The PDK used here is IHP SG13G2 with a modified .lib file: the timing, capacitance and power values were changed, while the .lef, .gds and wire RC files are unchanged. All results below are for the modified .lib, and differ from what the original PDK gives.

File: src/rtl/bcd_pkg.sv
// Shared types and constants for the sequential binary-to-BCD converter.
package bcd_pkg;

    // Converter FSM states.
    typedef enum logic [1:0] {
        IDLE  = 2'd0,
        SHIFT = 2'd1,
        DONE  = 2'd2
    } state_t;

    // Largest value representable in four BCD digits; larger inputs saturate here.
    localparam int BCD_MAX = 9999;

    // Number of BCD digits produced.
    localparam int DIGITS = 4;

    // Width of the BCD scratch register (one nibble per digit).
    localparam int SCR_W = DIGITS * 4;

    // True when an unsigned operand cannot be shown on four digits.
    function automatic logic exceeds_bcd_max(input logic [31:0] value);
        return (value > 32'(BCD_MAX));
    endfunction

endpackage

File: src/rtl/bcd_add3.sv
// Double-dabble nibble correction: adds 3 to a BCD digit of 5 or more so the
// following left shift carries correctly into the next decimal digit.
module bcd_add3 (
    input  logic [3:0] d_in,
    output logic [3:0] d_out
);

    // Correct the digit before the shift; no carry leaves the nibble.
    always_comb begin
        d_out = d_in;
        if (d_in >= 4'd5) begin
            d_out = d_in + 4'd3;
        end else begin
            d_out = d_in;
        end
    end

endmodule

File: src/rtl/bin_to_bcd_seq.sv
// Sequential double-dabble converter: one operand bit per clock, four BCD
// digits out. The digit registers only update on the DONE cycle, so the
// display downstream never sees a half-converted value.
module bin_to_bcd_seq #(
    parameter int BIN_W = 14
) (
    input  logic             clk,
    input  logic             rst_n,
    input  logic             start,
    input  logic [BIN_W-1:0] bin_in,
    output logic             ready,
    output logic             done,
    output logic             ovf,
    output logic [3:0]       ones,
    output logic [3:0]       tens,
    output logic [3:0]       hundreds,
    output logic [3:0]       thousands
);

    import bcd_pkg::*;

    // Iteration counter only has to reach BIN_W-1.
    localparam int CNT_W = (BIN_W > 1) ? $clog2(BIN_W) : 1;
    localparam logic [CNT_W-1:0] CNT_LAST = CNT_W'(BIN_W - 1);
    localparam logic [CNT_W-1:0] CNT_ONE  = CNT_W'(1);
    // Saturation value; only reachable when BIN_W is wide enough to exceed it.
    localparam logic [BIN_W-1:0] OPND_MAX = BIN_W'(BCD_MAX);

    state_t             state_r;
    logic [CNT_W-1:0]   cnt_r;
    logic [BIN_W-1:0]   operand_r;
    logic [SCR_W-1:0]   scratch_r;
    logic               ovf_pending_r;
    logic               ready_r;
    logic               done_r;
    logic               ovf_r;
    logic [3:0]         ones_r;
    logic [3:0]         tens_r;
    logic [3:0]         hundreds_r;
    logic [3:0]         thousands_r;

    logic [SCR_W-1:0]   adj_s;
    logic [SCR_W-1:0]   shift_scratch_s;
    logic [BIN_W-1:0]   shift_operand_s;
    logic [BIN_W-1:0]   cap_operand_s;
    logic               cap_ovf_s;

    // One add-3 corrector per scratch nibble; nibbles are independent.
    for (genvar g = 0; g < DIGITS; g++) begin : g_add3
        bcd_add3 u_add3 (
            .d_in  (scratch_r[4*g +: 4]),
            .d_out (adj_s[4*g +: 4])
        );
    end

    // Next {scratch, operand} after one correct-then-shift-left iteration.
    always_comb begin
        shift_scratch_s = {adj_s[SCR_W-2:0], operand_r[BIN_W-1]};
        shift_operand_s = {operand_r[BIN_W-2:0], 1'b0};
    end

    // Operand capture with saturation of anything above four digits.
    always_comb begin
        cap_ovf_s     = 1'b0;
        cap_operand_s = bin_in;
        if (exceeds_bcd_max(32'(bin_in))) begin
            cap_ovf_s     = 1'b1;
            cap_operand_s = OPND_MAX;
        end else begin
            cap_ovf_s     = 1'b0;
            cap_operand_s = bin_in;
        end
    end

    // Converter FSM with registered handshake, flag and digit outputs.
    always_ff @(posedge clk) begin
        if (!rst_n) begin
            state_r       <= IDLE;
            cnt_r         <= {CNT_W{1'b0}};
            operand_r     <= {BIN_W{1'b0}};
            scratch_r     <= {SCR_W{1'b0}};
            ovf_pending_r <= 1'b0;
            ready_r       <= 1'b1;
            done_r        <= 1'b0;
            ovf_r         <= 1'b0;
            ones_r        <= 4'd0;
            tens_r        <= 4'd0;
            hundreds_r    <= 4'd0;
            thousands_r   <= 4'd0;
        end else begin
            case (state_r)
                IDLE: begin
                    done_r <= 1'b0;
                    if (start) begin
                        operand_r     <= cap_operand_s;
                        ovf_pending_r <= cap_ovf_s;
                        scratch_r     <= {SCR_W{1'b0}};
                        cnt_r         <= {CNT_W{1'b0}};
                        ready_r       <= 1'b0;
                        state_r       <= SHIFT;
                    end else begin
                        ready_r <= 1'b1;
                        state_r <= IDLE;
                    end
                end
                SHIFT: begin
                    done_r    <= 1'b0;
                    scratch_r <= shift_scratch_s;
                    operand_r <= shift_operand_s;
                    if (cnt_r == CNT_LAST) begin
                        cnt_r   <= {CNT_W{1'b0}};
                        ready_r <= 1'b1;
                        state_r <= DONE;
                    end else begin
                        cnt_r   <= cnt_r + CNT_ONE;
                        ready_r <= 1'b0;
                        state_r <= SHIFT;
                    end
                end
                DONE: begin
                    // Publish the finished digits; this is the only digit update.
                    ones_r      <= scratch_r[3:0];
                    tens_r      <= scratch_r[7:4];
                    hundreds_r  <= scratch_r[11:8];
                    thousands_r <= scratch_r[15:12];
                    ovf_r       <= ovf_pending_r;
                    done_r      <= 1'b1;
                    if (start) begin
                        operand_r     <= cap_operand_s;
                        ovf_pending_r <= cap_ovf_s;
                        scratch_r     <= {SCR_W{1'b0}};
                        cnt_r         <= {CNT_W{1'b0}};
                        ready_r       <= 1'b0;
                        state_r       <= SHIFT;
                    end else begin
                        ready_r <= 1'b1;
                        state_r <= IDLE;
                    end
                end
                default: begin
                    state_r <= IDLE;
                    cnt_r   <= {CNT_W{1'b0}};
                    ready_r <= 1'b1;
                    done_r  <= 1'b0;
                end
            endcase
        end
    end

    // Outputs are driven straight from registers.
    always_comb begin
        ready     = ready_r;
        done      = done_r;
        ovf       = ovf_r;
        ones      = ones_r;
        tens      = tens_r;
        hundreds  = hundreds_r;
        thousands = thousands_r;
    end

endmodule

File: config.mk
export PLATFORM = ihp-sg13g2
export DESIGN_NAME = bin_to_bcd_seq
export DESIGN_NICKNAME = d
export VERILOG_FILES = /design/src/rtl/bcd_pkg.sv /design/src/rtl/bcd_add3.sv /design/src/rtl/bin_to_bcd_seq.sv
export SDC_FILE = /design/constraint.sdc
export NUM_CORES = 1
export LEC_CHECK = 0
export ABC_AREA = 1
export BUFFER_PORTS_ARGS = -buffer_cell sg13g2_buf_1
export CORE_UTILIZATION = 50
export CTS_BUF_LIST = sg13g2_buf_8
export CTS_CLUSTER_SIZE = 8
export DETAILED_ROUTE_END_ITERATION = 8
export LIB_FILES = /design/modified/sg13g2_stdcell_typ_1p20V_25C.lib
export PLACE_DENSITY = 0.69
export SLEW_MARGIN = 0
export SYNTH_ARGS = -nofsm -noshare
export SYNTH_HDL_FRONTEND = slang
export SYNTH_HIERARCHICAL = 1
export SYNTH_SLANG_ARGS = --single-unit
File: constraint.sdc
create_clock -name clk -period 1.7 [get_ports clk]
set_clock_uncertainty 0.05 [all_clocks]
set_input_delay 0.34 -clock clk [delete_from_list [all_inputs] [get_ports clk]]
set_output_delay 0.34 -clock clk [all_outputs]
set_load 0.05 [all_outputs]
File: ihp-sg13g2_excerpts/config.mk
# From ihp-sg13g2/config.mk (excerpt)
# A value set with ?= is a default, which the design's own settings replace.
export DONT_USE_CELLS += \
sg13g2_lgcp_1 \
sg13g2_sighold \
sg13g2_slgcp_1 \
sg13g2_dfrbp_2
export MIN_ROUTING_LAYER    ?= Metal2
export MAX_ROUTING_LAYER    ?= Metal5
File: ihp-sg13g2_excerpts/tech.lef
# From ihp-sg13g2/lef/sg13g2_tech.lef (excerpt)
LAYER Metal2
  TYPE ROUTING ;
  DIRECTION VERTICAL ;
  PITCH 0.48 ;
  WIDTH 0.20 ;
END Metal2
LAYER Metal3
  TYPE ROUTING ;
  DIRECTION HORIZONTAL ;
  PITCH 0.42 ;
  WIDTH 0.20 ;
END Metal3
LAYER Metal4
  TYPE ROUTING ;
  DIRECTION VERTICAL ;
  PITCH 0.48 ;
  WIDTH 0.20 ;
END Metal4
LAYER Metal5
  TYPE ROUTING ;
  DIRECTION HORIZONTAL ;
  PITCH 0.42 ;
  WIDTH 0.20 ;
END Metal5
# From ihp-sg13g2/lef/sg13g2_stdcell.lef (excerpt)
SITE CoreSite
  CLASS CORE ;
  SIZE 0.48 BY 3.78 ;
END CoreSite
File: ihp-sg13g2_excerpts/setRC.tcl
# From ihp-sg13g2/setRC.tcl (excerpt)
# kohm/um and pF/um, for estimates until the routed wires are extracted.
set_layer_rc -layer Metal2 -resistance 2.53519E-03 -capacitance 1.69121E-04
set_layer_rc -layer Metal3 -resistance 1.54329E-03 -capacitance 1.82832E-04
set_layer_rc -layer Metal4 -resistance 6.31424E-04 -capacitance 1.66454E-04
set_layer_rc -layer Metal5 -resistance 6.84051E-04 -capacitance 8.57431E-05
set_wire_rc -signal -resistance 2.07259E-03 -capacitance 1.73072E-04
set_wire_rc -clock -resistance 2.48603E-03 -capacitance 1.44812E-04
File: ihp-sg13g2_excerpts/modified/cells.lib
/* Modified .lib (not the original IHP SG13G2 values) */
/* Excerpt of the modified library that the flow read. It holds, for a selection of cell families,
   the type with the most total area after synthesis of the first run. It also covers part of the
   worst setup path after synthesis of the first run. Some of that path's arcs have their delay
   table, with only the index points near the path's slews and loads. Of an arc's conditions, only
   those that set its delay on the path are kept. Further tables are examples, with their first few
   index points only. Everything else is left out. */
/* /design/modified/sg13g2_stdcell_typ_1p20V_25C.lib (modified) */
library (sg13g2_stdcell_typ_1p20V_25C) {
  delay_model : table_lookup;
  capacitive_load_unit (1,pf);
  leakage_power_unit : "1pW";
  time_unit : "1ns";
  voltage_unit : "1V";
  input_threshold_pct_fall : 50;
  input_threshold_pct_rise : 50;
  nom_voltage : 1.2;
  output_threshold_pct_fall : 50;
  output_threshold_pct_rise : 50;
  slew_lower_threshold_pct_fall : 20;
  slew_lower_threshold_pct_rise : 20;
  slew_upper_threshold_pct_fall : 80;
  slew_upper_threshold_pct_rise : 80;
  power_lut_template (POWER_7x7ds1) {
    variable_1 : input_transition_time;
    variable_2 : total_output_net_capacitance;
  }
  lu_table_template (TIMING_DELAY_7x7ds1) {
    variable_1 : input_net_transition;
    variable_2 : total_output_net_capacitance;
  }
  power_lut_template (passive_POWER_7x1ds1) {
    variable_1 : input_transition_time;
  }
  cell (sg13g2_a21oi_1) {
    area : 9.072;
    cell_leakage_power : 77.8444;
    pin (Y) {
      direction : "output";
      function : "!((A1*A2)+B1)";
      internal_power () {
        related_pin : "B1";
        rise_power (POWER_7x7ds1) {
          index_1 ("0.0186, 0.0966");
          index_2 ("0.001, 0.0234, 0.039");
          values ( \
            "0.00238116, 0.00285625, 0.00281243", \
            "0.00231805, 0.00259201, 0.00264301" \
          );
        }
      }
    }
    pin (A1) {
      direction : "input";
      capacitance : 0.00265225;
      rise_capacitance : 0.00262761;
      fall_capacitance : 0.00267689;
    }
    pin (A2) {
      direction : "input";
      capacitance : 0.00268355;
      rise_capacitance : 0.00272432;
      fall_capacitance : 0.00264278;
    }
    pin (B1) {
      direction : "input";
      capacitance : 0.0025329;
      rise_capacitance : 0.00259494;
      fall_capacitance : 0.00247086;
    }
  }
  cell (sg13g2_a22oi_1) {
    area : 10.8486;
    pin (Y) {
      direction : "output";
      function : "!((A1*A2)+(B1*B2))";
      timing () {
        related_pin : "B2";
        timing_sense : negative_unate;
        timing_type : combinational;
        when : "(A1 * !A2)";
        cell_rise (TIMING_DELAY_7x7ds1) {
          index_1 ("0.0186, 0.0966");
          index_2 ("0.001, 0.0234, 0.039");
          values ( \
            "0.0381239, 0.141408, 0.211644", \
            "0.0598403, 0.168989, 0.239497" \
          );
        }
      }
    }
    pin (A1) {
      direction : "input";
      capacitance : 0.00273118;
      rise_capacitance : 0.0027109;
      fall_capacitance : 0.00275145;
    }
    pin (A2) {
      direction : "input";
      capacitance : 0.00272421;
      rise_capacitance : 0.00276941;
      fall_capacitance : 0.00267901;
    }
    pin (B1) {
      direction : "input";
      capacitance : 0.00267333;
      rise_capacitance : 0.00279404;
      fall_capacitance : 0.00255262;
    }
    pin (B2) {
      direction : "input";
      capacitance : 0.00265354;
      rise_capacitance : 0.00270934;
      fall_capacitance : 0.00259776;
    }
  }
  cell (sg13g2_and2_1) {
    area : 9.072;
    cell_leakage_power : 178.893;
    pin (X) {
      direction : "output";
      function : "(A*B)";
      timing () {
        related_pin : "A";
        timing_sense : positive_unate;
        timing_type : combinational;
        cell_rise (TIMING_DELAY_7x7ds1) {
          index_1 ("0.0186, 0.0966");
          index_2 ("0.001, 0.0234, 0.039");
          values ( \
            "0.0709383, 0.144538, 0.1913", \
            "0.105381, 0.180022, 0.226703" \
          );
        }
      }
    }
    pin (A) {
      direction : "input";
      capacitance : 0.00294937;
      rise_capacitance : 0.00295147;
      fall_capacitance : 0.00294726;
    }
    pin (B) {
      direction : "input";
      capacitance : 0.0029419;
      rise_capacitance : 0.00300382;
      fall_capacitance : 0.00287998;
    }
  }
  cell (sg13g2_buf_4) {
    area : 14.5152;
    cell_leakage_power : 286.751;
    pin (X) {
      direction : "output";
      function : "A";
    }
    pin (A) {
      direction : "input";
      capacitance : 0.00436854;
      rise_capacitance : 0.00455386;
      fall_capacitance : 0.00418323;
    }
  }
  cell (sg13g2_buf_8) {
    area : 23.5872;
    pin (X) {
      direction : "output";
      function : "A";
      timing () {
        related_pin : "A";
        timing_sense : positive_unate;
        timing_type : combinational;
        cell_fall (TIMING_DELAY_7x7ds1) {
          index_1 ("0.0186, 0.0966");
          index_2 ("0.001, 0.1872, 0.312");
          values ( \
            "0.0674537, 0.137585, 0.175803", \
            "0.107212, 0.178638, 0.21692" \
          );
        }
      }
    }
    pin (A) {
      direction : "input";
      capacitance : 0.0101076;
      rise_capacitance : 0.0102764;
      fall_capacitance : 0.00993881;
    }
  }
  cell (sg13g2_dfrbpq_1) {
    area : 48.9888;
    cell_leakage_power : 612.619;
    pin (Q) {
      direction : "output";
      function : "IQ";
      timing () {
        related_pin : "CLK";
        timing_sense : non_unate;
        timing_type : rising_edge;
        cell_rise (TIMING_DELAY_7x7ds1) {
          index_1 ("0.0186, 0.0966");
          index_2 ("0.001, 0.0234");
          values ( \
            "0.179759, 0.254789", \
            "0.222965, 0.298657" \
          );
        }
      }
    }
    pin (CLK) {
      direction : "input";
      capacitance : 0.00301895;
      rise_capacitance : 0.00323659;
      fall_capacitance : 0.00276504;
      internal_power () {
        rise_power (passive_POWER_7x1ds1) {
          index_1 ("0.0186, 0.0966");
          values ( \
            "0.0131457, 0.012686" \
          );
        }
      }
    }
    pin (D) {
      direction : "input";
      capacitance : 0.00154739;
      rise_capacitance : 0.00153639;
      fall_capacitance : 0.00155839;
    }
    pin (RESET_B) {
      direction : "input";
      capacitance : 0.00554446;
      rise_capacitance : 0.00555528;
      fall_capacitance : 0.00553543;
    }
    ff (IQ,IQN) {
      clear : "RESET_B'";
      clocked_on : "CLK";
      next_state : "D";
    }
  }
  cell (sg13g2_inv_1) {
    area : 5.4432;
    cell_leakage_power : 53.5527;
    pin (Y) {
      direction : "output";
      function : "!(A)";
    }
    pin (A) {
      direction : "input";
      capacitance : 0.00255203;
      rise_capacitance : 0.00259809;
      fall_capacitance : 0.00250598;
    }
  }
  cell (sg13g2_inv_4) {
    area : 10.8864;
    pin (Y) {
      direction : "output";
      function : "!(A)";
      timing () {
        related_pin : "A";
        timing_sense : negative_unate;
        timing_type : combinational;
        cell_fall (TIMING_DELAY_7x7ds1) {
          index_1 ("0.0186, 0.0966, 0.174");
          index_2 ("0.001, 0.0936, 0.156");
          values ( \
            "0.0229331, 0.101681, 0.15079", \
            "0.0450922, 0.165925, 0.219348", \
            "0.0563068, 0.213794, 0.276877" \
          );
        }
      }
    }
    pin (A) {
      direction : "input";
      capacitance : 0.00998678;
      rise_capacitance : 0.0101658;
      fall_capacitance : 0.00980762;
    }
  }
  cell (sg13g2_nand2_1) {
    area : 7.2576;
    cell_leakage_power : 89.3702;
    pin (Y) {
      direction : "output";
      function : "!(A*B)";
    }
    pin (A) {
      direction : "input";
      capacitance : 0.00259734;
      rise_capacitance : 0.00263488;
      fall_capacitance : 0.0025598;
    }
    pin (B) {
      direction : "input";
      capacitance : 0.00268031;
      rise_capacitance : 0.00278643;
      fall_capacitance : 0.00257418;
    }
  }
  cell (sg13g2_nand2_2) {
    area : 10.8864;
    pin (Y) {
      direction : "output";
      function : "!(A*B)";
      timing () {
        related_pin : "B";
        timing_sense : negative_unate;
        timing_type : combinational;
        cell_rise (TIMING_DELAY_7x7ds1) {
          index_1 ("0.0186, 0.0966");
          index_2 ("0.001, 0.0468");
          values ( \
            "0.0278124, 0.102067", \
            "0.0551132, 0.15086" \
          );
        }
      }
    }
    pin (A) {
      direction : "input";
      capacitance : 0.00503246;
      rise_capacitance : 0.0051158;
      fall_capacitance : 0.00494913;
    }
    pin (B) {
      direction : "input";
      capacitance : 0.00514182;
      rise_capacitance : 0.00535708;
      fall_capacitance : 0.00492655;
    }
  }
  cell (sg13g2_nor2_1) {
    area : 7.2576;
    cell_leakage_power : 53.9003;
    pin (Y) {
      direction : "output";
      function : "!(A+B)";
    }
    pin (A) {
      direction : "input";
      capacitance : 0.00276702;
      rise_capacitance : 0.00274108;
      fall_capacitance : 0.00279295;
    }
    pin (B) {
      direction : "input";
      capacitance : 0.00265634;
      rise_capacitance : 0.00272342;
      fall_capacitance : 0.00258926;
    }
  }
  cell (sg13g2_nor2_2) {
    area : 10.8864;
    pin (Y) {
      direction : "output";
      function : "!(A+B)";
      timing () {
        related_pin : "B";
        timing_sense : negative_unate;
        timing_type : combinational;
        cell_fall (TIMING_DELAY_7x7ds1) {
          index_1 ("0.0186, 0.0966");
          index_2 ("0.001, 0.0234");
          values ( \
            "0.0260794, 0.0628457", \
            "0.050996, 0.114906" \
          );
        }
      }
    }
    pin (A) {
      direction : "input";
      capacitance : 0.00528102;
      rise_capacitance : 0.00523942;
      fall_capacitance : 0.00532263;
    }
    pin (B) {
      direction : "input";
      capacitance : 0.00509993;
      rise_capacitance : 0.00523352;
      fall_capacitance : 0.00496633;
    }
  }
  cell (sg13g2_o21ai_1) {
    area : 9.072;
    cell_leakage_power : 83.5824;
    pin (Y) {
      direction : "output";
      function : "!((A1+A2)*B1)";
      timing () {
        related_pin : "A1";
        timing_sense : negative_unate;
        timing_type : combinational;
        cell_rise (TIMING_DELAY_7x7ds1) {
          index_1 ("0.0186, 0.0966, 0.174");
          index_2 ("0.001, 0.0234");
          values ( \
            "0.0588205, 0.196792", \
            "0.0839065, 0.225308", \
            "0.100218, 0.249713" \
          );
        }
      }
      internal_power () {
        related_pin : "B1";
        rise_power (POWER_7x7ds1) {
          index_1 ("0.0186, 0.0966, 0.174");
          index_2 ("0.001, 0.0234, 0.039");
          values ( \
            "0.00217494, 0.00283448, 0.00282469", \
            "0.00197797, 0.00253137, 0.00258141", \
            "0.0021684, 0.00234559, 0.00252071" \
          );
        }
      }
    }
    pin (A1) {
      direction : "input";
      capacitance : 0.0028321;
      rise_capacitance : 0.00290991;
      fall_capacitance : 0.00275429;
    }
    pin (A2) {
      direction : "input";
      capacitance : 0.0028061;
      rise_capacitance : 0.00296313;
      fall_capacitance : 0.00264907;
    }
    pin (B1) {
      direction : "input";
      capacitance : 0.00269609;
      rise_capacitance : 0.00277168;
      fall_capacitance : 0.0026205;
    }
  }
  cell (sg13g2_tiehi) {
    area : 7.2576;
    cell_leakage_power : 37.743;
    pin (L_HI) {
      direction : "output";
      function : "1";
    }
  }
  cell (sg13g2_xnor2_1) {
    area : 14.5152;
    cell_leakage_power : 169.447;
    pin (Y) {
      direction : "output";
      function : "!(A^B)";
      timing () {
        related_pin : "A";
        timing_sense : non_unate;
        timing_type : combinational;
        cell_rise (TIMING_DELAY_7x7ds1) {
          index_1 ("0.0186, 0.0966, 0.174");
          index_2 ("0.001, 0.0234");
          values ( \
            "0.0511323, 0.17523", \
            "0.0770215, 0.205468", \
            "0.0931044, 0.231585" \
          );
        }
      }
    }
    pin (A) {
      direction : "input";
      capacitance : 0.00607153;
      rise_capacitance : 0.00610738;
      fall_capacitance : 0.00603569;
    }
    pin (B) {
      direction : "input";
      capacitance : 0.00549537;
      rise_capacitance : 0.00551838;
      fall_capacitance : 0.00547237;
    }
  }
}
The following results are with the modified .lib, not the original.
**After elaboration in Yosys (flattened, before gate mapping)**

Cells that the tools add are included.

- Add/subtract/negate cells: 5
- Order comparisons: 5
- Equal/unequal tests: 4
- Multiplexer cells: 20
- Reduce and logical (&&, ||, !) cells: 5

Operators with widths:

| kind | count |
|---|---|
| 16-bit case mux with 2 select lines | 1 |
| 14-bit two-way mux | 2 |
| 14-bit case mux with 2 select lines | 1 |
| 4-bit two-way mux | 5 |
| 4-bit by 3-bit greater-or-equal comparator with 1-bit output (second input constant) | 4 |
| 16-bit two-way mux | 1 |
| 14-bit greater-than comparator (second input constant) | 1 |
| 4-bit by 2-bit adder with 4-bit output (second input constant) | 3 |
| 4-bit case mux with 2 select lines | 1 |
| 1-bit two-way mux | 5 |
| 4-bit by 1-bit adder with 4-bit output (second input constant) | 1 |
| 4-bit equality test (second input constant) | 1 |
| 2-bit case mux with 2 select lines | 1 |
| 2-bit AND reduction | 2 |
| 3-bit by 2-bit adder with 3-bit output (second input constant) | 1 |
| 3-bit two-way mux | 1 |
| 2-bit by 1-bit equality test with 1-bit output (second input constant) | 1 |
| 2-bit equality test (second input constant) | 1 |
| 2-bit zero test | 1 |
| 2-bit two-way mux | 1 |
| 2-bit by 1-bit inequality test with 1-bit output (second input constant) | 1 |
| 1-bit case mux with 2 select lines | 1 |
| 2-bit nonzero test | 1 |
| 2-bit OR reduction | 1 |

- Bits in registers: 56
- Input port bits: 17
- Output and inout port bits: 19

**Longest topological paths before layout**

Gate-level depths: netlist of the first run.

- Depth in word-level cells: 4
- Mapped depth: 8
- Gate-level depth less buffers: 7

**Hierarchy**

The synthesis of the first run kept the hierarchy.

By module, submodules not included:

| module | times used | cells each | area each (um2) | seq. area each (um2) |
|---|---|---|---|---|
| bin_to_bcd_seq | 1 | 268 | 4631.4 | 2743.4 |
| bcd_add3 | 4 | 13 | 112.5 | 0.0 |

**Least setup slack after synthesis of the first run**

No wires, ideal clock.

- Path kind: input to register
- Start point: input start
- End point: register scratch_r[11]
- Setup time: 0.149 ns
- Data arrival time: 0.849 ns
- Required time: 1.501 ns
- Path slack: 0.652 ns
- Stages on the path: 8
- Buffers on the path: 1
- Cells stage by stage: inv_4 -> nor2_2 -> inv_2 -> nand2_2 -> inv_8 -> buf_8 -> a22oi_1 -> nor2_2

- Cells in the longest elaborated chain, start to end: 2

RTL lines:

| element | RTL line | text |
|---|---|---|
| from (decl) | bin_to_bcd_seq.sv:9 | `input logic start,` |
| 2-bit by 1-bit inequality test with 1-bit output (no line) | n/a |  |
| 2-bit AND reduction (no line) | n/a |  |
| to (signal assigned) | bin_to_bcd_seq.sv:81 | `scratch_r <= {SCR_W{1'b0}};` |
| to (signal assigned) | bin_to_bcd_seq.sv:97 | `scratch_r <= {SCR_W{1'b0}};` |
| to (signal assigned) | bin_to_bcd_seq.sv:108 | `scratch_r <= shift_scratch_s;` |
| to (decl) | bin_to_bcd_seq.sv:32 | `logic [SCR_W-1:0] scratch_r;` |

No other way between the ends.
A chain may end at the register's enable or synchronous reset.

**Worst setup path in the final report of the first run**

- Start point: register state_r[0]
- End point: register scratch_r[5]

- Cells in the longest elaborated chain, start to end: 4
- Elaborated cells between the ends (all ways): 8
- Classes of those cells: eq/ne (3); mux (1); reduce/logical (4)

RTL lines:

| element | RTL line | text |
|---|---|---|
| from (decl) | bin_to_bcd_seq.sv:29 | `state_t state_r;` |
| from (signal assigned) | bin_to_bcd_seq.sv:78 | `state_r <= IDLE;` |
| from (signal assigned) | bin_to_bcd_seq.sv:100 | `state_r <= SHIFT;` |
| from (signal assigned) | bin_to_bcd_seq.sv:103 | `state_r <= IDLE;` |
| 2-bit equality test / 2-bit zero test (equally long branches) | bin_to_bcd_seq.sv:91 | `case (state_r)` |
| 2-bit OR reduction (no line) | n/a |  |
| 2-bit by 1-bit inequality test with 1-bit output (no line) / 2-bit nonzero test (equally long branches) | n/a |  |
| 2-bit AND reduction (no line) | n/a |  |

Parallel ways exist; a longest one is shown, timed or not.

**The excerpt's cells in the synthesized netlist of the first run**

Instances and area:

| cell | count | area of all instances (um2) |
|---|---|---|
| dfrbpq_1 | 56 | 2743.4 |
| o21ai_1 | 48 | 435.5 |
| a21oi_1 | 45 | 408.2 |
| inv_1 | 42 | 228.6 |
| a22oi_1 | 20 | 217.0 |
| nand2_1 | 20 | 145.2 |
| nor2_1 | 17 | 123.4 |
| nor2_2 | 7 | 76.2 |
| xnor2_1 | 5 | 72.6 |
| buf_4 | 4 | 58.1 |
| buf_8 | 2 | 47.2 |
| inv_4 | 3 | 32.7 |
| nand2_2 | 1 | 10.9 |
| and2_1 | 1 | 9.1 |
| tiehi | 1 | 7.3 |
| other types (11) | 48 | 466.3 |
| total | 320 | 5081.4 |

**Worst setup path after synthesis of the first run, arc by arc**

No wires, ideal clock.

- Path kind: input to register
- Arrival at the input port: 0.3400 ns

Arcs:

| cell | pins | edge in and out | input slew (ns) | fanout | output load (pF) | arc delay (ns) |
|---|---|---|---|---|---|---|
| inv_4 | A to Y | rise to fall | 0.0000 | 3 | 0.0102 | 0.0244 |
| nor2_2 | B to Y | fall to rise | 0.0157 | 2 | 0.0083 | 0.0691 |
| inv_2 | A to Y | rise to fall | 0.0768 | 3 | 0.0101 | 0.0635 |
| nand2_2 | B to Y | fall to rise | 0.0444 | 5 | 0.0322 | 0.0923 |
| inv_8 | A to Y | rise to fall | 0.0920 | 8 | 0.0355 | 0.0648 |
| buf_8 | A to X | fall to fall | 0.0448 | 10 | 0.0260 | 0.0903 |
| a22oi_1 | B2 to Y | fall to rise | 0.0280 | 1 | 0.0052 | 0.0604 |
| nor2_2 | B to Y | rise to fall | 0.0707 | 1 | 0.0016 | 0.0441 |

- Data arrival time: 0.8488 ns
- Required time: 1.5012 ns
- Path slack: 0.6524 ns

The following results are with the modified .lib, not the original.
==> reports/results.txt, run 1 <==
The congestion estimate from routability-driven global placement came to 0.488. Clock-pin slew was measured on the worst setup and hold paths at 0.03 ns. The floorplan step defined a die boundary enclosing 0.0184 mm^2. The logs give 7 for the total of warnings raised by yosys and 0 for the number of failing setup endpoints in the final timing report. The post-route minimum period came out at 1.31 ns. Internal power comes to 2610 uW. In the synthesized netlist, the number of instances is 319. The maximum buffer depth of the clock tree was 2; the sum of negative setup slack was 0 ns.

The total count of max-transition violations in the final report is 0. The tools report the critical path endpoint category as a flop. Hold timing on the final database bottoms out at a slack of 0.277 ns. The chip height works out to 136 um. In this run the clock root is driven by a buf_8.

Across the VDD grid, the largest voltage drop is 3.84 mV. Ratio of final minimum period to clock period: 0.770. The number of well-tap cells placed was 0. The classification of the worst setup path was flop to flop. The count of buffers added on input and output ports is 35. Buffers inserted to repair hold after CTS numbered 0. The global router's overall resource usage is 0.0621. The number of maximum-capacitance violations was 0.

Summed over all nets, the switching power comes to 440 uW. TritonCTS built the clock tree. For this run, the top clock speed supported by timing is 0.764 GHz. Setup repair after global routing left no endpoint under its margin.

The first detailed-routing pass took 4 iterations. The via count of the first global-routing pass came out at 2325. The max-fanout violation count is 0, and the first-pass GRT wire length is 13.1 mm. Counting stages on the worst path, the most repeated cell is inv_4. In this run the cell area of the synthesized design comes to 0.00507 mm^2. Final routed wirelength across all metal layers: 7.89 mm. The proportion of layout cells with a drive suffix above 1 was 0.0585. Cell with the largest stage delay on the worst path: dfrbpq_1. For the pin with the worst max-slew slack, the measured transition is 0.236 ns.

In this run the worst path has a maximum fanout of 8. The share of total power in sequential cells is 0.716. The critical path goes through inv_4 > nor2_2 > inv_4 > nand2_2 > inv_8 > buf_1 > a22oi_1 > nor2_1.

After clock tree synthesis, the repair step resized 0 gates. The H-tree level count came out at 3. The maximum cell stage delay along the critical path came out at 0.27 ns. Total buffers and inverters traversed by the critical path: 4.

The average footprint of a synthesized cell is 15.9 um^2. The overall die width was 136 um; the number of buffers added by the clock tree synthesis step was 9. After floorplanning, the core was divided into 26 placement rows. Dividing total power by cell area gives a power density of 512 mW/mm^2. The tools report the detailed router's first-iteration violation count as 153. The number of setup buffers added after CTS is 0. 0 antenna diodes ended up in the layout.

The flow ran to the end, and the final reports show no timing, DRC or antenna violations. The number of remaining DRC errors was 0; the signal arrival time at the worst endpoint was 1.32 ns. Depth of the critical timing path with buffers and inverters included: 8.

The logs give 3.49 mm for the total Metal3 wirelength after detailed routing and 69 um for the Metal4 layer wire length in the routed design. The logs give 0.235 for the share of total power in the clock network and 0 for the post-detailed-route count of antenna-violating nets. For the placeable core area, the log shows 0.00986 mm^2.

Measured in cells, the most critical reg-to-reg path has a length of 8. For the worst-skew pair, the clock arrives at the later sink with an insertion delay of 0.20 ns. The top-level port count is 36. The initial antenna violation count was 0. The detailed router used layers up to and including Metal4.

The initial core utilization was 0.514; the number of hold violations in the final report was 0. Largest delay contributor family on the critical path: simple AND/OR/NAND/NOR gates. Number of vias per cell: 5.43. The multi-input combinational cells in the finished layout cover a total of 0.00184 mm^2.

After detailed routing, the wire length on Metal2 is 4.33 mm. The worst hold path stage count works out to 2. The tightest slew margin relative to the limit was 0.906; the switching power share of the total was 0.144. The via count came out at 2320. The HPWL after detailed placement is 6.10 mm. For the leakage power figure, the log shows 0.191 uW. Dividing the detail-routed wire length by the instance count gives 18.5 um. Entering global routing, the biggest net connects 9 pins.

The path class of the tightest hold or removal check is flop to flop. STA classifies the critical path startpoint as a flop. For this run, the post-layout net count is 446. For the worst setup path, the data required time is 1.71 ns.

The signed area change from the synthesized netlist to the final layout came out at 17.4%. The portion of total power attributed to combinational logic came out at 0.049. The tools report the number of clock sinks as 56. The overall overflow remaining after global route is 0, and the storage element area is 0.00274 mm^2. The run gives 556 as the number of fill cells in the layout.
[power groups by stage]
stage / combinational [uW] / clock, uW / sequential, uW
after floorplan: 117 / 0 / 2200
final: 149 / 716 / 2180
after CTS: 147 / 733 / 2180
after detailed placement: 146 / 0 / 2210
after global placement: 144 / 0 / 2210
after global routing: 170 / 786 / 2180
[per-stage QoR]
stage	std cells	cell area, um^2	power, uW	setup WS (ns)	utilization
after floorplan	374	5470	2320	0.652	-
after global placement	418	5740	2350	0.395	0.582
after detailed placement	418	5740	2350	0.357	0.582
after CTS	427	5950	3060	0.371	0.603
after global routing	427	5950	3140	0.256	0.603
final	427	5950	3050	0.390	0.603
[per-layer routing]
| layer | global-route usage | up-vias |
|---|---|---|
| Metal5 | 0 | - |
| Metal4 | 0 | 0 |
| Metal3 | 0.0984 | 18 |
| Metal2 | 0.157 | 1018 |
| Metal1 | - | 1284 |
[area by class of cell]
cell class,instances,area share
Tie cell,56,0.0683
Clock buffer,9,0.0357
Timing Repair Buffer,61,0.0778
Sequential cell,56,0.461
Multi-Input combinational cell,198,0.309
Inverter,47,0.0482
[path summary, 6_finish.rpt]
path                                 endpoint     startpoint  slack, ns
worst max-delay path             scratch_r[5]     state_r[0]       0.39
worst min-delay path            operand_r[10]  operand_r[10]       0.28
worst max register to register   scratch_r[5]     state_r[0]       0.39
worst min register to register  operand_r[10]  operand_r[10]       0.28
[state kept, by name (all words and copies together) (netlist names)]
register	count
operand_r	14
ovf_pending_r	1
scratch_r	16
ones	4
cnt_r	4
ovf	1
state_r	2
done	1
thousands	4
tens	4
ready	1
hundreds	4
[cells in the final DEF, fill, tap and decap left out, types with 7 or more instances in the layout]
master     n
buf_1     58
dfrbpq_1  56
tiehi     56
o21ai_1   48
a21oi_1   45
inv_1     42
a22oi_1   20
nand2_1   20
nor2_1    17
nand3_1   15
buf_8     10
nand2b_1   9
nor2_2     7
[worst register-to-register path: stages, from the launching register on]
cell,delay (ns)
dfrbpq_1,0.27
inv_4,0.07
nor2_2,0.20
inv_4,0.11
nand2_2,0.12
inv_8,0.07
buf_1,0.14
a22oi_1,0.08
nor2_1,0.07
(Power assumes the default switching activity.)
==> run 2: changes to the inputs <==
PLACE_DENSITY = 0.72   (was 0.69)
clock period = 1.2 ns   (was 1.7 ns; I/O delays follow)
The following results are with the modified .lib, not the original.
==> run 2 against run 1 <==
  * Via count barely moved
  * Clock power increased by 41%
  * Critical endpoint is now operand_r[1]
  * Power grew 42%
  * Sequential power increased by 42%
==> reports/results.txt, run 2 (synthesis results as in run 1) <==
The signed area change from the synthesized netlist to the final layout came out at 19.3%. The critical path endpoint category was a flop. Top-level port count: 36 (unchanged). The startpoint identified for the worst hold timing path is bin_in[11]. Post-detailed-route count of antenna-violating nets: 0 (unchanged).

Startpoint of the worst-slack reg-to-reg timing path: state_r[0]. The total Metal3 wirelength after detailed routing is 3.58 mm (+2.6%), and the number of clock sinks is 56 (unchanged). Share of total power in the clock network: 0.233 (-0.002).

Class of the most critical hold timing path: primary input to flop. On the critical path, the stage with the largest delay is an instance of dfrbpq_2. The origin of the worst setup path is state_r[0]. The number of well-tap cells placed is 0 (unchanged), and the maximum cell stage delay along the critical path is 0.25 ns (-0.02 ns).

For the switching component of the power, the log shows 622 uW (+41%). Post-cts hold buffer count: 0 (unchanged). Initial antenna violation count: 0 (unchanged). In the final layout, the registers with the most flip-flops are scratch_r (16), operand_r (14). Number of maximum-capacitance violations: 0 (unchanged). The critical path goes through inv_4 > nor2_2 > buf_4 > buf_1 > a21o_1 > o21ai_1 > a21oi_1. For the row count, the log shows 26 (unchanged). Overall die width: 136 um (unchanged).

The run gives 0.713 (-0.003) as the share of total power in sequential cells. For the number of failing setup endpoints in the final timing report, the log shows 0 (unchanged). The tightest slew margin relative to the limit came out at 0.881 (-0.0246). The number of buffers added by the clock tree synthesis step is 9 (unchanged), and the largest voltage drop on the vdd net is 8.52 mV (+120%).

The chip height works out to 136 um (unchanged). The run gives 0.911 GHz (+19%) as the highest attainable clock frequency. The global router's overall resource usage was 0.0638 (+0.00173). First-pass GRT wire length: 13.5 mm (+3.2%). The clock transition at the registers of the reported paths is 0.03 ns (about the same), and the total of buffers placed on input and output ports is 35 (unchanged). The tools report the portion of total power attributed to combinational logic as 0.054 (+0.005). Classification of the worst setup path: flop to flop.

The maximum fanout along the worst path came out at 7 (-1). The register with the most flip-flops is scratch_r. Leakage power figure: 0.190 uW (-0.71%). The total power draw came out at 4340 uW (+42%). The number of hold violations in the final report is 0 (unchanged), and the H-tree level count is 3 (unchanged).

The tools report the detailed-routing iteration count for the pre-antenna-repair pass as 5 (+1). The critical path required time is 1.21 ns (-0.50 ns). The Metal2 layer wirelength in the final routing is 4.35 mm (+0.51%), and the slew at the pin with the worst max-slew slack is 0.297 ns (+0.0618 ns). In the layout the commonest cells are buf_1 (62), tiehi (56), dfrbpq_1 (55), o21ai_1 (48), a21oi_1 (45). The nature of the critical path startpoint is a flop.

The logs give 8.11 mm (+2.7%) for the final routed wirelength across all metal layers and 0.500 (+2.6%) for the final weighted congestion of routability-driven global placement. TritonCTS built the clock tree. The sum of negative setup slack was 0 ns (unchanged); the Metal4 layer wire length in the routed design was 170 um (+150%).

The power per cell area is 717 mW/mm^2 (+40%), and the max-fanout violation count is 0 (unchanged). The ratio of final minimum period to clock period was 0.915 (+0.145). The number of remaining DRC errors came out at 0 (unchanged). Largest delay contributor family on the critical path: buffers and inverters. The pin count of the biggest net entering global routing was 9 (unchanged); the die footprint was 0.0184 mm^2 (unchanged). The post-route minimum period is 1.10 ns (-0.212 ns), and the slack of the critical path is 0.102 ns (-0.288 ns). The total buffers and inverters traversed by the critical path came out at 3 (-1).

Cell internal power dissipation: 3710 uW (+42%). The proportion of layout cells with a drive suffix above 1 works out to 0.0711 (+0.0126). The tree is rooted in a buf_8. The worst slack after detailed placement is 0.0174 ns (-0.340 ns). The initial core utilization is 0.514 (unchanged). The placeable core area is 0.00986 mm^2 (unchanged). The total count of max-transition violations in the final report was 0 (unchanged). The detailed placement HPWL came out at 6.33 mm (+3.8%). Signal arrival time at the worst endpoint: 1.11 ns (-0.21 ns).

The number of flip-flops in the largest register came out at 16 (unchanged). The average routed wire per standard cell is 18.6 um (+0.59%). The maximum buffer depth of the clock tree came out at 2 (unchanged).

The library cell used most frequently in the layout, excluding fill and tap cells, is buf_1. The flow ran to the end, and the final reports show no timing, DRC or antenna violations. The detailed router's first-iteration violation count was 133 (-13%). The number of fill cells in the layout is 550 (-1.1%). Setup repair after global routing left no endpoint under its margin. The number of vias per cell is 5.32 (-2.1%). The number of nets in the finished design is 455 (+2.0%), and the antenna diode count is 0 (unchanged). The logs give 2318 (-0.086%) for the via count and 0 (unchanged) for the overall overflow remaining after global route.

The core occupancy in the finished layout is 0.613 (+0.00975), and the switching power share of the total is 0.143 (-0.000802). The via count of the first global-routing pass came out at 2435 (+4.7%). The tools report the clock insertion delay at the later pin of the skew report as 0.19 ns (about the same).
==> run 2: tightest hold or removal path, cell delays in order <==
cell,delay (ns)
buf_1,0.06
nand3_1,0.05
a21oi_1,0.04
==> run 2: power groups by stage <==
stage / Combinational [uW] / Clock, uW / Sequential (uW)
after floorplan: 166 / 0 / 3120
after CTS: 228 / 1040 / 3090
after global routing: 266 / 1110 / 3090
after global placement: 224 / 0 / 3120
final: 233 / 1010 / 3090
after detailed placement: 226 / 0 / 3120
==> run 2: per-layer routing <==
metal,GRT usage,part of all wire,vias to the layer above
Metal5,0,0,-
Metal4,0,0.021,0
Metal2,0.159,0.54,991
Metal3,0.103,0.44,25
Metal1,-,-,1302
==> run 2: cell type report <==
cell class	instances	area [um^2]	share of cell area
Tie cell	56	406	0.0672
Clock buffer	9	212	0.0351
Multi-Input combinational cell	198	1840	0.304
Timing Repair Buffer	70	557	0.0921
Inverter	47	287	0.0474
Sequential cell	56	2750	0.454
==> run 2: worst paths after layout <==
check,cells after the start,slack [ns],endpoint
max,7,0.10,operand_r[1]
min reg2reg,2,0.28,operand_r[3]
min,3,0.19,operand_r[11]
max reg2reg,7,0.10,operand_r[1]
==> run 2: stage by stage <==
step	instance area, um^2	instances	hold WS [ns]
global placement	5820	426	0.260
floorplan	5470	374	0.246
global route	6050	436	0.173
detailed placement	5820	426	0.269
finish	6050	436	0.186
CTS	6030	435	0.175
==> run 2: repair_timing <==
item,CTS,global route
gates resized for setup,0,3
setup buffers,0,1
setup endpoints to repair,0,27
==> run 3: changes to the inputs <==
ABC_AREA = default   (was 1)
The following results are with the modified .lib, not the original.
==> run 3 against run 2 <==
  * Synthesized cell count fell by 7.5%
  * Sequential power hardly changed
  * Utilization is 1.2 points higher
  * Sequential share of layout area down 0.46 points
==> reports/results.txt, run 3 <==
Register with the most flip-flops: scratch_r. Core occupancy in the finished layout: 0.625 (+0.0119). Global router's overall resource usage: 0.0637 (-0.000196). The flow ran to the end, and the final reports show no timing, DRC or antenna violations. For the antenna diode count, the log shows 0 (unchanged).

The initial core utilization is 0.511 (-0.00340), and the total power draw is 4330 uW (-0.24%). The post-cts hold buffer count is 0 (unchanged). The clock insertion delay at the later pin of the skew report came out at 0.20 ns (about the same).

The detailed placement HPWL came out at 6.07 mm (-4.1%). The tightest slew margin relative to the limit was 0.906 (+0.0247); the post-detailed-route count of antenna-violating nets was 0 (unchanged). The initial antenna violation count is 0 (unchanged). The placeable core area is 0.00977 mm^2 (-0.96%).

The most common cell after layout, fill and taps aside is buf_1. The pin count of the biggest net entering global routing was 9 (unchanged). The row count is 26 (unchanged), and the storage element area is 0.00274 mm^2 (about the same). The ratio of final minimum period to clock period was 0.964 (+0.0489); the number of hold violations in the final report was 0 (unchanged). By startpoint and endpoint, the worst setup path is classified as flop to flop.

The largest voltage drop on the vdd net was 5.15 mV (-40%); the via count of the first global-routing pass was 2287 (-6.1%). The final hold slack is 0.167 ns (-0.0190 ns). The top cell types in the final layout, fill and taps aside, are buf_1 (57), dfrbpq_1 (56), tiehi (56), a21oi_1 (36), a22oi_1 (27). The tools report the detailed-routing iteration count for the pre-antenna-repair pass as 4 (-1). The total of buffers placed on input and output ports was 35 (unchanged).

The overall overflow remaining after global route is 0 (unchanged). The worst hold path stage count is 3 (unchanged). The run gives 0.502 (+0.36%) as the final weighted congestion of routability-driven global placement. Maximum buffer depth of the clock tree: 2 (unchanged). Setup repair after global routing could not meet its margin everywhere. The number of well-tap cells placed is 0 (unchanged), and the number of failing setup endpoints in the final timing report is 0 (unchanged). The logs give 0 (unchanged) for the total count of max-transition violations in the final report and 3 (unchanged) for the H-tree level count.

The via count is 2202 (-5.0%). The post-synth design cell area was 0.00499 mm^2 (-1.6%); the average routed wire per standard cell was 19.0 um (+2.2%). The run gives 134 (+0.75%) as the detailed router's first-iteration violation count. The worst reg-to-reg path cell count is 5 (-2). The number of flip-flops in the largest register works out to 16 (unchanged). In the final layout, the registers with the most flip-flops are scratch_r (16), operand_r (14). For the number of remaining DRC errors, the log shows 0 (unchanged).

STA classifies the critical path startpoint as a flop. The run gives 13.1 mm (-3.0%) as the first-pass GRT wire length. The power per cell area works out to 709 mW/mm^2 (-1.2%). The number of vias per cell works out to 5.33 (+0.29%). The overall die width came out at 135 um (-0.60%). The clock transition at the registers of the reported paths works out to 0.03 ns (about the same).

The tree is rooted in a buf_8. The number of nets in the finished design was 432 (-5.1%). The proportion of layout cells with a drive suffix above 1 is 0.0799 (+0.00880), and the total of warnings raised by yosys is 7 (unchanged). The number of instances in the synthesized netlist was 295 (-7.5%); the highest attainable clock frequency was 0.865 GHz (-5.1%). For the number of clock sinks, the log shows 56 (unchanged). The die footprint is 0.0182 mm^2 (-1.2%).

The tools report the critical path endpoint category as a flop. The tools report the top-level port count as 36 (unchanged). TritonCTS built the clock tree. The slew at the pin with the worst max-slew slack was 0.235 ns (-0.0618 ns); the number of fill cells in the layout was 525 (-4.5%). Leakage power figure: 0.188 uW (-1.1%).

Class of the most critical hold timing path: primary input to flop. The max-fanout violation count was 0 (unchanged). The critical path required time is 1.21 ns (about the same). The tools report the number of buffers added by the clock tree synthesis step as 9 (unchanged). The number of non-filler instances in the completed layout was 413 (-5.3%). Relative to the synthesized area, the layout overhead comes to 22.4%.

The area used by multi-input combinational logic came out at 0.00206 mm^2 (+12%). Signal arrival time at the worst endpoint: 1.16 ns (+0.05 ns). The final routed wirelength across all metal layers came out at 7.85 mm (-3.1%).

The number of cells in the design after placement was 401 (-5.9%); the chip height was 135 um (-0.60%). The maximum fanout along the worst path is 8 (+1), and the average footprint of a synthesized cell is 16.9 um^2 (+6.4%). The post-route minimum period was 1.16 ns (+0.0586 ns); the number of maximum-capacitance violations was 0 (unchanged).
## run 3: cell types whose count changed in the layout (fill, tap and decap cells not counted), moves of 5 or more
cell / previous run / this run
a21oi_1: 45 / 36
a221oi_1: 2 / 7
a22oi_1: 20 / 27
buf_1: 62 / 57
inv_1: 42 / 13
mux2_1: 0 / 8
nand2_1: 20 / 26
nand2b_1: 9 / 22
nand3_1: 15 / 2
nor2_1: 17 / 24
nor2b_1: 0 / 10
o21ai_1: 48 / 15
## run 3: repair_timing
action,4_1_cts,5_1_grt
setup buffers,0,3
setup endpoints to repair,0,36
resized for setup,0,5
## run 3: final timing paths
check | start | end | slack [ns]
max | state_r[1] | hundreds[0] | 0.04
min reg2reg | operand_r[5] | operand_r[5] | 0.26
min | bin_in[3] | operand_r[3] | 0.17
max reg2reg | state_r[1] | hundreds[0] | 0.04
## run 3: power breakdown
part | internal, uW | switching (uW) | total, uW
clock | 551 | 446 | 997
sequential | 3080 | 21.4 | 3100
combinational | 96.8 | 134 | 231
total | 3720 | 601 | 4330
## run 3: final cells by class
type / count / share of cell area
Clock buffer: 9 / 0.0348
Inverter: 13 / 0.0116
Multi-Input combinational cell: 210 / 0.337
Sequential cell: 56 / 0.449
Tie cell: 56 / 0.0666
Timing Repair Buffer: 69 / 0.101
## run 3: worst max-delay path, stage by stage, from the launching register on
cell and delay [ns]:
dfrbpq_1 0.23, nor2b_1 0.24, buf_2 0.22, buf_1 0.14, nand2_1 0.08, a21oi_1 0.06
## run 3: per-stage QoR
step | TNS [ns] | worst slack, ns | area (um^2)
6_report | 0 | 0.0436 | 6100
5_1_grt | -0.586 | -0.0624 | 6100
4_1_cts | 0 | 0.0310 | 6050
3_5_place_dp | 0 | 0.00805 | 5840
3_3_place_gp | 0 | 0.0466 | 5840
2_1_floorplan | 0 | 0.0963 | 5390
## run 3: per-layer routing
layer,vias to the layer above,share of wire,GRT usage,wire length (um)
Metal1,1257,-,-,-
Metal2,923,0.56,0.166,4370
Metal3,22,0.43,0.0965,3390
Metal4,0,0.013,0.000521,99
Metal5,-,0,0,0
